File: src/rtl/rr_grant_scheduler_pkg.sv
// Shared definitions for the round-robin grant scheduler.
// State encoding, requester geometry and the rotating-priority pick helper.
package rr_grant_scheduler_pkg;

    localparam int NUM_REQ = 4;
    localparam int IDX_W   = 2;

    localparam logic [1:0] ST_IDLE  = 2'd0;
    localparam logic [1:0] ST_GRANT = 2'd1;
    localparam logic [1:0] ST_GAP   = 2'd2;

    typedef struct packed {
        logic             found;
        logic [IDX_W-1:0] idx;
    } pick_t;

    // Scan ptr+1, ptr+2, ptr+3, ptr; the last owner is served last.
    function automatic pick_t rr_pick(
        input logic [NUM_REQ-1:0] req,
        input logic [IDX_W-1:0]   ptr
    );
        pick_t            p;
        logic [IDX_W-1:0] k;
        p.found = 1'b0;
        p.idx   = ptr;
        for (int i = NUM_REQ; i >= 1; i--) begin
            k = ptr + IDX_W'(i);
            if (req[k]) begin
                p.found = 1'b1;
                p.idx   = k;
            end
        end
        return p;
    endfunction

endpackage

File: src/rtl/rr_grant_scheduler_decoder.sv
// 2-to-4 decoder with enable; drives the resource select lines.
// Output is all-zero when disabled, otherwise exactly one-hot.
module decoder
    import rr_grant_scheduler_pkg::*;
(
    input  logic [IDX_W-1:0]   in,
    input  logic               en,
    output logic [NUM_REQ-1:0] d
);

    always_comb begin
        d = '0;
        if (en) d[in] = 1'b1;
    end

endmodule

File: src/rtl/rr_grant_scheduler.sv
// Round-robin owner selection for one shared resource among 4 requesters,
// with bounded tenure (timeout preemption) and an optional idle gap between owners.
module rr_grant_scheduler
    import rr_grant_scheduler_pkg::*;
#(
    parameter int MAX_HOLD = 8,
    parameter int GAP_EN   = 1
) (
    input  logic               clk,
    input  logic               rst_n,
    input  logic [NUM_REQ-1:0] req,
    output logic [NUM_REQ-1:0] gnt,
    output logic [IDX_W-1:0]   sel,
    output logic               sel_en,
    output logic               preempt,
    output logic               busy
);

    localparam int                HOLD_W   = $clog2(MAX_HOLD);
    localparam logic [HOLD_W-1:0] HOLD_MAX = HOLD_W'(MAX_HOLD - 1);

    logic [1:0]         state_q, state_d;
    logic [IDX_W-1:0]   sel_q, sel_d;
    logic               sel_en_q, sel_en_d;
    logic [IDX_W-1:0]   ptr_q, ptr_d;
    logic [HOLD_W-1:0]  hold_cnt_q, hold_cnt_d;
    logic               preempt_q, preempt_d;

    pick_t              pick;
    pick_t              repick;
    logic [NUM_REQ-1:0] own_oh;
    logic               release_c;
    logic               timeout_c;

    always_comb begin
        state_d    = state_q;
        sel_d      = sel_q;
        sel_en_d   = sel_en_q;
        ptr_d      = ptr_q;
        hold_cnt_d = hold_cnt_q;
        preempt_d  = 1'b0;

        pick      = rr_pick(req, ptr_q);
        repick    = rr_pick(req, sel_q);
        own_oh    = NUM_REQ'(1) << sel_q;
        release_c = !req[sel_q];
        timeout_c = (hold_cnt_q == HOLD_MAX) && |(req & ~own_oh);

        unique case (state_q)
            ST_IDLE: begin
                if (pick.found) begin
                    state_d    = ST_GRANT;
                    sel_d      = pick.idx;
                    sel_en_d   = 1'b1;
                    hold_cnt_d = '0;
                end
            end
            ST_GRANT: begin
                if (hold_cnt_q != HOLD_MAX) hold_cnt_d = hold_cnt_q + 1'b1;
                if (release_c || timeout_c) begin
                    ptr_d     = sel_q;
                    preempt_d = !release_c;
                    if (GAP_EN != 0) begin
                        state_d  = ST_GAP;
                        sel_en_d = 1'b0;
                    end else if (repick.found) begin
                        sel_d      = repick.idx;
                        hold_cnt_d = '0;
                    end else begin
                        state_d  = ST_IDLE;
                        sel_en_d = 1'b0;
                    end
                end
            end
            ST_GAP: begin
                if (pick.found) begin
                    state_d    = ST_GRANT;
                    sel_d      = pick.idx;
                    sel_en_d   = 1'b1;
                    hold_cnt_d = '0;
                end else begin
                    state_d = ST_IDLE;
                end
            end
            default: begin
                state_d  = ST_IDLE;
                sel_en_d = 1'b0;
            end
        endcase
    end

    always_ff @(posedge clk) begin
        if (!rst_n) begin
            state_q    <= ST_IDLE;
            sel_q      <= '0;
            sel_en_q   <= 1'b0;
            ptr_q      <= IDX_W'(NUM_REQ - 1);
            hold_cnt_q <= '0;
            preempt_q  <= 1'b0;
        end else begin
            state_q    <= state_d;
            sel_q      <= sel_d;
            sel_en_q   <= sel_en_d;
            ptr_q      <= ptr_d;
            hold_cnt_q <= hold_cnt_d;
            preempt_q  <= preempt_d;
        end
    end

    decoder u_dec (
        .in (sel_q),
        .en (sel_en_q),
        .d  (gnt)
    );

    assign sel     = sel_q;
    assign sel_en  = sel_en_q;
    assign preempt = preempt_q;
    assign busy    = (state_q != ST_IDLE);

endmodule

File: config.mk
export PLATFORM = asap7
export DESIGN_NAME = rr_grant_scheduler
export DESIGN_NICKNAME = d
export VERILOG_FILES = /design/src/rtl/rr_grant_scheduler_pkg.sv /design/src/rtl/rr_grant_scheduler_decoder.sv /design/src/rtl/rr_grant_scheduler.sv
export SDC_FILE = /design/constraint.sdc
export NUM_CORES = 1
export LEC_CHECK = 0
export CORE_MARGIN = 2
export CORE_UTILIZATION = 45
export CORNER = TC
export DETAILED_ROUTE_END_ITERATION = 10
export DONT_BUFFER_PORTS = 1
export SYNTH_ARGS = -nofsm -noshare
export SYNTH_HDL_FRONTEND = slang
export SYNTH_SLANG_ARGS = --single-unit
File: constraint.sdc
# times in ps, capacitances in fF
create_clock -name clk -period 310 [get_ports clk]
set_input_delay 31 -clock clk [delete_from_list [all_inputs] [get_ports clk]]
set_output_delay 31 -clock clk [all_outputs]
set_load 10 [all_outputs]
==> results.sh, run 1 <==
export IMPL_syn_num_nets=108
export IMPL_rr_worst_depth=5
export IMPL_die_h_um=9.05
export IMPL_rrSetupSlack_ps=31
export IMPL_slowest_stage="DFFHQNx1"
export IMPL_die_x_um=9.05
export IMPL_numCtsBuffers=3
export IMPL_worst_slew_pin_slew_ps=96.4
export IMPL_drt_iter0_drc=27
export IMPL_p_int_mw=0.0935
export IMPL_dp_hpwl_um=184
export IMPL_die_area_um2=81.8
export IMPL_dp_slack_ps=33.9
export IMPL_path_delay_family="flip-flops"
export IMPL_sequentialPowerShare_pct=37.8
export IMPL_worst_path_buf_inv=2
export IMPL_synthFlopType="DFFHQNx1"
export IMPL_drcViolationCount=0
export IMPL_cts_sinks=11
export IMPL_synth_area_um2=11.5
export IMPL_drive_gt1_share_pct=34.0
export IMPL_startpoint_type="register"
export IMPL_slew_viol_final=0
export IMPL_status="complete, no violations"
export IMPL_gp_congestion=0.495
export IMPL_holdPathStages=2
export IMPL_clk_latency_ps=42
export IMPL_layout_nets=113
export IMPL_fin_ws_ps=25.3
export IMPL_grt_remaining_overflow=0
export IMPL_track_usage_pct=3.63
export IMPL_hp_start="rst_n"
export IMPL_crit_required_ps=279
export IMPL_path_class="reg -> out"
export IMPL_fin_crit_sh_pct=91.8
export IMPL_cpPeakStageDelay_ps=83
export IMPL_yosys_warnings=1
export IMPL_ant_nets=0
export IMPL_r2r_end="sel_en$_SDFFE_PN0P_"
export IMPL_clock_root_buffer="BUFx2"
export IMPL_hp_class="in -> reg"
export IMPL_worstPathMaxFanout=11
export IMPL_ys_types=24
export IMPL_clock_skew_ps=4.07
export IMPL_synth_seq_cells=11
export IMPL_ios=15
export IMPL_synthArstFlopShare_pct=0
export IMPL_p_leak_nw=10.4
export IMPL_arrival_ps=254
export IMPL_wire_per_inst_um=1.64
export IMPL_row_count=18
export IMPL_setup_viol=0
export IMPL_period_needed_ps=285
export IMPL_pwr_share_comb_pct=36.5
export IMPL_grt_pass1_wl_um=373
export IMPL_holdWs_ps=9.66
export IMPL_cts_buffer_depth=2
export IMPL_whs_endpoint="preempt$_SDFF_PN0_"
export IMPL_cp_cell_sequence="INVx1 -> BUFx3 -> AND3x2"
export IMPL_grt_start_max_net_pins=12
export IMPL_p_per_area_mw_per_mm2=11600
export IMPL_synth_avg_cell_area_um2=0.112
export IMPL_core_area_um2=24.1
export IMPL_maxCapViolations=0
export IMPL_ir_worst_vdd_v=0.00361
export IMPL_endpoint_kind="output port"
export IMPL_antennaDiodeCount=0
export IMPL_rsz0062_at_grt="no"
export IMPL_cts_tree="built"
export IMPL_grt_pass1_vias=802
export IMPL_clock_fmax_mhz=3510
export IMPL_fillers=152
export IMPL_r2r_start="sel[0]$_SDFFE_PN0P_"
export IMPL_swShare_pct=37.4
export IMPL_synth_cells=102
export IMPL_first_pass_iters=2
export IMPL_vias=888
export IMPL_setup_tns_ps=0
export IMPL_synthToLayoutAreaGrowth_pct=12.1
export IMPL_hold_viol_final=0
export IMPL_routed_via_density=6.25
export IMPL_clkPwrFrac_pct=25.7
export IMPL_slew_headroom_pct=69.9
export IMPL_htreeDepth=1
export IMPL_cts_clk_slew_worst_paths_ps=24
export IMPL_p_switching_mw=0.0558
export IMPL_drt_total_wl_um=233
export IMPL_port_buffers=0
export IMPL_ys_seq_area_share_pct=28.0
export IMPL_post_cts_setup_buffers=0
export IMPL_start_util_pct=47.5
## area by class of cell
cell class	instances	area (µm²)	area share (%)
Multi-Input combinational cell	68	6.88	53.6
Clock buffer	4	0.423	3.29
Inverter	16	0.714	5.56
Timing Repair Buffer	7	0.569	4.43
Tap cell	36	1.05	8.17
Sequential cell	11	3.21	25.0
## layer usage
metal,part of all wire [%],global-route usage (%),vias to the layer above,wire [µm]
M1,-,-,359,-
M2,40,8.20,470,94
M3,45,6.66,51,105
M4,12,2.41,8,28
M5,1.7,0.416,0,4
M6,0,0,0,0
M7,0,0,-,0
## power by group through the flow
stage	Sequential, mW	Combinational, mW	Clock [mW]
global placement	0.0581	0.0535	0
finish	0.0564	0.0545	0.0383
floorplan	0.0540	0.0549	0
global route	0.0572	0.0569	0.0398
CTS	0.0565	0.0546	0.0384
detailed placement	0.0584	0.0536	0
## cells in the final DEF (no fill, tap or decap), types with 6 or more instances in the layout
master and instances:
NOR2x1 6, DFFHQNx1 11, BUFx2 6, AND2x2 11
INVx1 15, OA211x2 6, AND3x1 7
## stage by stage
stage / power (mW) / instances / utilization (%) / cell area [µm²]
final: 0.149 / 142 / 53.2 / 12.8
after global routing: 0.154 / 142 / 53.2 / 12.8
after CTS: 0.150 / 141 / 52.8 / 12.8
after detailed placement: 0.112 / 135 / 50.5 / 12.2
after global placement: 0.112 / 135 / 50.5 / 12.2
after floorplan: 0.109 / 102 / - / 11.5
## cell families (layout without fill, tap and decap cells)
| group | count (synthesis) | count (layout) | synth area share [%] |
|---|---|---|---|
| simple gates | 41 | 41 | 32.2 |
| compound gates | 27 | 27 | 27.7 |
| buf+inv | 23 | 27 | 12.1 |
| flops | 11 | 11 | 28.0 |
## worst max path at each step
stage | start | endpoint | slack [ps] | cells after the start
finish | sel[0]$_SDFFE_PN0P_ | gnt[1] | 25 | 3
floorplan | sel[0]$_SDFFE_PN0P_ | sel_en$_SDFFE_PN0P_ | 40 | 5
global placement | sel[0]$_SDFFE_PN0P_ | sel_en$_SDFFE_PN0P_ | 38 | 5
global route | sel[0]$_SDFFE_PN0P_ | gnt[1] | 13 | 3
CTS | sel[0]$_SDFFE_PN0P_ | gnt[1] | 11 | 3
detailed placement | sel[0]$_SDFFE_PN0P_ | sel_en$_SDFFE_PN0P_ | 34 | 5
## synth_stat cells, types with 2 or more instances
master    count  area (µm²)
AND2x2       11       0.962
AND3x1        8       0.700
AO21x1        5       0.437
AO221x1       5       0.729
AOI21x1       5       0.583
BUFx2         4       0.292
BUFx6f        2       0.292
DFFHQNx1     11        3.21
INVx1        15       0.656
NAND2x1       5       0.437
NOR2x1        6       0.525
OA211x2       6       0.700
OA21x2        3       0.306
OR3x1         5       0.437
OR4x1         2       0.204
## sequential cells by signal, summed over array words and instances, names as in the netlist
| register | cells |
|---|---|
| sel | 2 |
| state_q | 2 |
| ptr_q | 2 |
| hold_cnt_q | 3 |
| preempt | 1 |
| sel_en | 1 |
## what timing repair did
action	CTS	global route
endpoints found under the setup margin	0	1
hold endpoints to repair	5	1
hold buffers	2	1
resized for setup	0	1
(Power assumes the default switching activity.)
==> run 2, diff against run 1 <==
--- a/config.mk
+++ b/config.mk
@@ -10,6 +10,7 @@
 export CORNER = TC
 export DETAILED_ROUTE_END_ITERATION = 10
 export DONT_BUFFER_PORTS = 1
+export RECOVER_POWER = 100
 export SYNTH_ARGS = -nofsm -noshare
 export SYNTH_HDL_FRONTEND = slang
 export SYNTH_SLANG_ARGS = --single-unit
==> results.sh, run 2 (synthesis results as in run 1) <==
export IMPL_status="complete, no violations"
export IMPL_setup_tns_ps=0
export IMPL_fin_total_pwr_mw=0.149
export IMPL_rsz0062_at_grt="no"
export IMPL_p_per_area_mw_per_mm2=11600
export IMPL_ios=15
export IMPL_worst_slew_pin_slew_ps=96.4
export IMPL_routed_via_density=6.26
export IMPL_worstPathMaxFanout=6
export IMPL_post_route_util_pct=53.0
export IMPL_route_m3_wl_um=105
export IMPL_cts_sinks=11
export IMPL_largest_register_ff_count=3
export IMPL_ant_nets=0
export IMPL_first_pass_iters=2
export IMPL_cts_buffer_depth=2
export IMPL_crit_required_ps=279
export IMPL_cp_cell_sequence="BUFx2 -> INVx2 -> BUFx2 -> AND3x1"
export IMPL_ir_worst_vdd_v=0.00360
export IMPL_drcViolationCount=0
export IMPL_wire_per_inst_um=1.64
export IMPL_regMostFlops="hold_cnt_q"
export IMPL_synthToLayoutAreaGrowth_pct=11.7
export IMPL_grt_start_max_net_pins=12
export IMPL_layout_nets=113
export IMPL_start_util_pct=47.5
export IMPL_cpMostUsedCell="BUFx2"
export IMPL_endpoint_kind="output port"
export IMPL_rrSetupSlack_ps=31
export IMPL_drt_total_wl_um=233
export IMPL_die_h_um=9.05
export IMPL_grt_pass1_wl_um=373
export IMPL_cpPeakStageDelay_ps=72
export IMPL_grt_pass1_vias=802
export IMPL_vias=889
export IMPL_final_cell_mix="INVx1, AND2x2, DFFHQNx1, BUFx2, AND3x1"
export IMPL_holdWs_ps=9.66
export IMPL_drive_gt1_share_pct=34.0
export IMPL_drt_m2_wl_um=93
export IMPL_r2r_end="sel_en$_SDFFE_PN0P_"
export IMPL_clock_root_buffer="BUFx2"
export IMPL_gp_congestion=0.495
export IMPL_grt_remaining_overflow=0
export IMPL_die_x_um=9.05
export IMPL_clock_fmax_mhz=3430
export IMPL_track_usage_pct=3.63
export IMPL_crit_path_start="sel[1]$_SDFFE_PN0P_"
export IMPL_path_class="reg -> out"
export IMPL_clock_skew_ps=4.07
export IMPL_period_needed_ps=291
export IMPL_setup_viol=0
export IMPL_slew_viol_final=0
export IMPL_rr_worst_depth=5
export IMPL_cts_tree="built"
export IMPL_hp_class="in -> reg"
export IMPL_antennaDiodeCount=0
export IMPL_fin_crit_sh_pct=94.0
export IMPL_clk_latency_ps=42
export IMPL_die_area_um2=81.8
export IMPL_arrival_ps=260
export IMPL_hold_viol_final=0
export IMPL_endpoint="gnt[2]"
export IMPL_numCtsBuffers=3
export IMPL_r2r_start="sel[0]$_SDFFE_PN0P_"
export IMPL_row_count=18
export IMPL_cts_clk_slew_worst_paths_ps=24
export IMPL_maxCapViolations=0
export IMPL_dp_hpwl_um=184
export IMPL_drt_iter0_drc=27
export IMPL_slowest_stage="AND3x1"
export IMPL_dr_wl_m4_um=29
export IMPL_startpoint_type="register"
export IMPL_post_cts_setup_buffers=0
export IMPL_final_common_cell="INVx1"
export IMPL_hp_start="rst_n"
export IMPL_fillers=155
export IMPL_core_area_um2=24.1
export IMPL_htreeDepth=1
export IMPL_slew_headroom_pct=69.9
export IMPL_port_buffers=0
export IMPL_p_leak_nw=10.3
## run 2: cell types whose count changed in the layout (fill, tap and decap cells not counted)
| cell | previous run | this run |
|---|---|---|
| BUFx3 | 4 | 1 |
| BUFx2 | 6 | 9 |
## run 2: critical path: cells and delay by family (launching register included)
kind | cells | cell delay, ps
buffers and inverters | 3 | 87
flip-flops | 1 | 60
AND/OR/NAND/NOR | 1 | 72
## run 2: final cells by class
type,count,area (µm²),area share [%]
Multi-Input combinational cell,68,6.88,53.8
Sequential cell,11,3.21,25.1
Tap cell,36,1.05,8.20
Inverter,16,0.714,5.58
Timing Repair Buffer,7,0.525,4.10
Clock buffer,4,0.423,3.30
## run 2: how the worst min path moves through the flow
stage / end / slack [ps] / depth (start not counted)
floorplan: ptr_q[0]$_SDFFE_PN1P_ / 48 / 2
global placement: preempt$_SDFF_PN0_ / 35 / 1
detailed placement: preempt$_SDFF_PN0_ / 35 / 1
CTS: ptr_q[0]$_SDFFE_PN1P_ / 1 / 2
global route: preempt$_SDFF_PN0_ / 8 / 2
finish: preempt$_SDFF_PN0_ / 10 / 2
## run 2: per-stage QoR
stage	cells	cell area (µm²)	setup slack [ps]
floorplan	102	11.5	39.7
global route	142	12.8	9.24
CTS	141	12.8	10.5
global placement	135	12.2	38.1
detailed placement	135	12.2	33.9
finish	142	12.8	18.6
## run 2: timing repair
item                                   4_1_cts  5_1_grt
setup endpoints to repair                    0        1
resized for setup                            0        1
hold buffers                                 2        1
endpoints found under the hold margin        5        1
## run 2: power breakdown
part	total (mW)	internal, mW	switching, mW	leakage, nW
Sequential	0.0564	0.0491	0.00732	2.45
Combinational	0.0539	0.0204	0.0335	7.34
Clock	0.0383	0.0234	0.0150	0.512
Total	0.149	0.0928	0.0558	10.3
## run 2: per-layer routing
| layer | up-vias | GRT usage (%) | part of all wire [%] |
|---|---|---|---|
| M1 | 359 | - | - |
| M2 | 471 | 8.20 | 40 |
| M3 | 51 | 6.66 | 45 |
| M4 | 8 | 2.41 | 12 |
| M5 | 0 | 0.416 | 1.7 |
| M6 | 0 | 0 | 0 |
| M7 | - | 0 | 0 |
==> run 3, diff against run 2 <==
--- a/config.mk
+++ b/config.mk
@@ -6,10 +6,11 @@
 export NUM_CORES = 1
 export LEC_CHECK = 0
 export CORE_MARGIN = 2
-export CORE_UTILIZATION = 45
+export CORE_UTILIZATION = 57
 export CORNER = TC
 export DETAILED_ROUTE_END_ITERATION = 10
 export DONT_BUFFER_PORTS = 1
+export PLACE_DENSITY = 0.75
 export RECOVER_POWER = 100
 export SYNTH_ARGS = -nofsm -noshare
 export SYNTH_HDL_FRONTEND = slang
==> constraint.sdc (replaced) <==
# times in ps, capacitances in fF
create_clock -name clk -period 371 [get_ports clk]
set_input_delay 37.1 -clock clk [delete_from_list [all_inputs] [get_ports clk]]
set_output_delay 37.1 -clock clk [all_outputs]
set_load 10 [all_outputs]
==> results.sh, run 3 (synthesis results as in run 1) <==
export IMPL_core_area_um2=19.1
export IMPL_drcViolationCount=0
export IMPL_p_per_area_mw_per_mm2=9910
export IMPL_maxCapViolations=0
export IMPL_final_common_cell="INVx1"
export IMPL_crit_required_ps=399
export IMPL_synthToLayoutAreaGrowth_pct=7.63
export IMPL_row_count=16
export IMPL_cts_clk_slew_worst_paths_ps=23
export IMPL_cts_sinks=11
export IMPL_worst_slew_pin_slew_ps=121
export IMPL_gp_congestion=0.517
export IMPL_die_x_um=8.48
export IMPL_vias=836
export IMPL_slew_viol_final=0
export IMPL_cts_tree="built"
export IMPL_drt_m2_wl_um=76
export IMPL_drt_iter0_drc=51
export IMPL_status="complete, no violations"
export IMPL_clk_latency_ps=41
export IMPL_placed_cell_area_um2=11.9
export IMPL_drive_gt1_share_pct=28.4
export IMPL_fin_crit_sh_pct=87.2
export IMPL_dp_hpwl_um=176
export IMPL_rrSetupSlack_ps=48
export IMPL_ios=15
export IMPL_hp_start="rst_n"
export IMPL_layout_nets=109
export IMPL_routed_via_density=6.24
export IMPL_rr_worst_depth=5
export IMPL_pwr_share_comb_pct=36.0
export IMPL_die_h_um=8.48
export IMPL_grt_remaining_overflow=0
export IMPL_clock_fmax_mhz=3090
export IMPL_grt_pass1_wl_um=349
export IMPL_whs_endpoint="hold_cnt_q[0]$_SDFFE_PN0P_"
export IMPL_dp_cells=129
export IMPL_r2r_start="sel[1]$_SDFFE_PN0P_"
export IMPL_port_buffers=0
export IMPL_grt_pass1_vias=777
export IMPL_fin_total_pwr_mw=0.122
export IMPL_endpoint_kind="register"
export IMPL_setup_viol=0
export IMPL_startpoint_type="register"
export IMPL_final_cell_mix="INVx1, AND2x2, DFFHQNx1, AND3x1"
export IMPL_p_leak_nw=9.84
export IMPL_clock_root_buffer="BUFx2"
export IMPL_first_pass_iters=3
export IMPL_holdPathStages=2
export IMPL_htreeDepth=1
export IMPL_swShare_pct=37.7
export IMPL_regMostFlops="hold_cnt_q"
export IMPL_track_usage_pct=3.85
export IMPL_sequentialPowerShare_pct=37.7
export IMPL_cts_resized=0
export IMPL_numCtsBuffers=3
export IMPL_r2r_end="sel_en$_SDFFE_PN0P_"
export IMPL_ant_nets=0
export IMPL_die_area_um2=72.0
export IMPL_finalInstanceArea_um2=12.3
export IMPL_hold_viol_final=0
export IMPL_stdcell_count=134
export IMPL_worstPathMaxFanout=8
export IMPL_arrival_ps=352
export IMPL_cts_buffer_depth=2
export IMPL_clock_skew_ps=2.86
export IMPL_clkPwrFrac_pct=26.2
export IMPL_grt_start_max_net_pins=11
export IMPL_setup_tns_ps=0
export IMPL_ir_worst_vdd_v=0.00312
export IMPL_largest_register_ff_count=3
export IMPL_rsz0062_at_grt="no"
export IMPL_p_switching_mw=0.0461
export IMPL_hp_class="in -> reg"
export IMPL_period_needed_ps=323
export IMPL_antennaDiodeCount=0
export IMPL_dr_wl_m4_um=30
export IMPL_start_util_pct=59.9
export IMPL_wire_per_inst_um=1.62
export IMPL_slew_headroom_pct=62.1
export IMPL_path_class="reg -> reg"
export IMPL_drt_total_wl_um=217
export IMPL_p_int_mw=0.0762
export IMPL_route_m3_wl_um=100
==> run 3: cell count changes in the layout (fill, tap and decap cells not counted), sizes merged <==
cell,previous run,this run
BUF,11,7
==> run 3: layout make-up <==
cell class / count / area, µm²
clock buffer: 4 / 0.423
fill: 118 / 6.79
inverter: 16 / 0.700
multi-input combinational: 68 / 6.85
sequential: 11 / 3.21
tap: 32 / 0.933
timing repair buffer: 3 / 0.219
==> run 3: worst max path at each step <==
stage                        startpoint                   to  slack (ps)  depth (start not counted)
global route        sel[1]$_SDFFE_PN0P_  sel_en$_SDFFE_PN0P_          42                          5
global placement    sel[1]$_SDFFE_PN0P_  sel_en$_SDFFE_PN0P_          86                          5
finish              sel[1]$_SDFFE_PN0P_  sel_en$_SDFFE_PN0P_          48                          5
detailed placement  sel[1]$_SDFFE_PN0P_  sel_en$_SDFFE_PN0P_          82                          5
floorplan           sel[0]$_SDFFE_PN0P_  sel_en$_SDFFE_PN0P_         101                          5
CTS                 sel_en$_SDFFE_PN0P_               gnt[1]          80                          2
==> run 3: per-stage QoR <==
step | util (%) | hold slack, ps | worst slack (ps)
after detailed placement | 62.2 | 41.2 | 82.4
after global routing | 64.5 | 2.06 | 42.2
final | 64.5 | 3.68 | 47.5
after CTS | 64.8 | 2.75 | 79.5
after floorplan | - | 54.1 | 101
after global placement | 62.2 | 40.8 | 86.5
==> run 3: power groups by stage <==
stage	logic [mW]	registers (mW)	clock network, mW
2_1_floorplan	0.0459	0.0451	0
3_3_place_gp	0.0445	0.0475	0
3_5_place_dp	0.0447	0.0478	0
4_1_cts	0.0451	0.0463	0.0323
5_1_grt	0.0458	0.0465	0.0338
6_report	0.0440	0.0462	0.0321
==> run 3: per-layer routing <==
| layer | vias to the layer above | part of all wire [%] | GRT usage (%) |
|---|---|---|---|
| M1 | 351 | - | - |
| M5 | 0 | 4.1 | 1.25 |
| M2 | 425 | 35 | 7.74 |
| M7 | - | 0 | 0 |
| M4 | 12 | 14 | 2.64 |
| M6 | 0 | 0 | 0 |
| M3 | 48 | 46 | 7.23 |
==> run 3: worst max-delay path, cell delays in order (launching register included) <==
cell	delay, ps
DFFHQNx1	75
INVx1	63
OA211x2	67
AO21x1	36
OR4x1	49
AOI221x1	19
==> run 3: timing repair <==
| item | 4_1_cts | 5_1_grt |
|---|---|---|
| endpoints found under the hold margin | 4 | 0 |
| setup buffers | 0 | 0 |
| hold buffers | 1 | 0 |
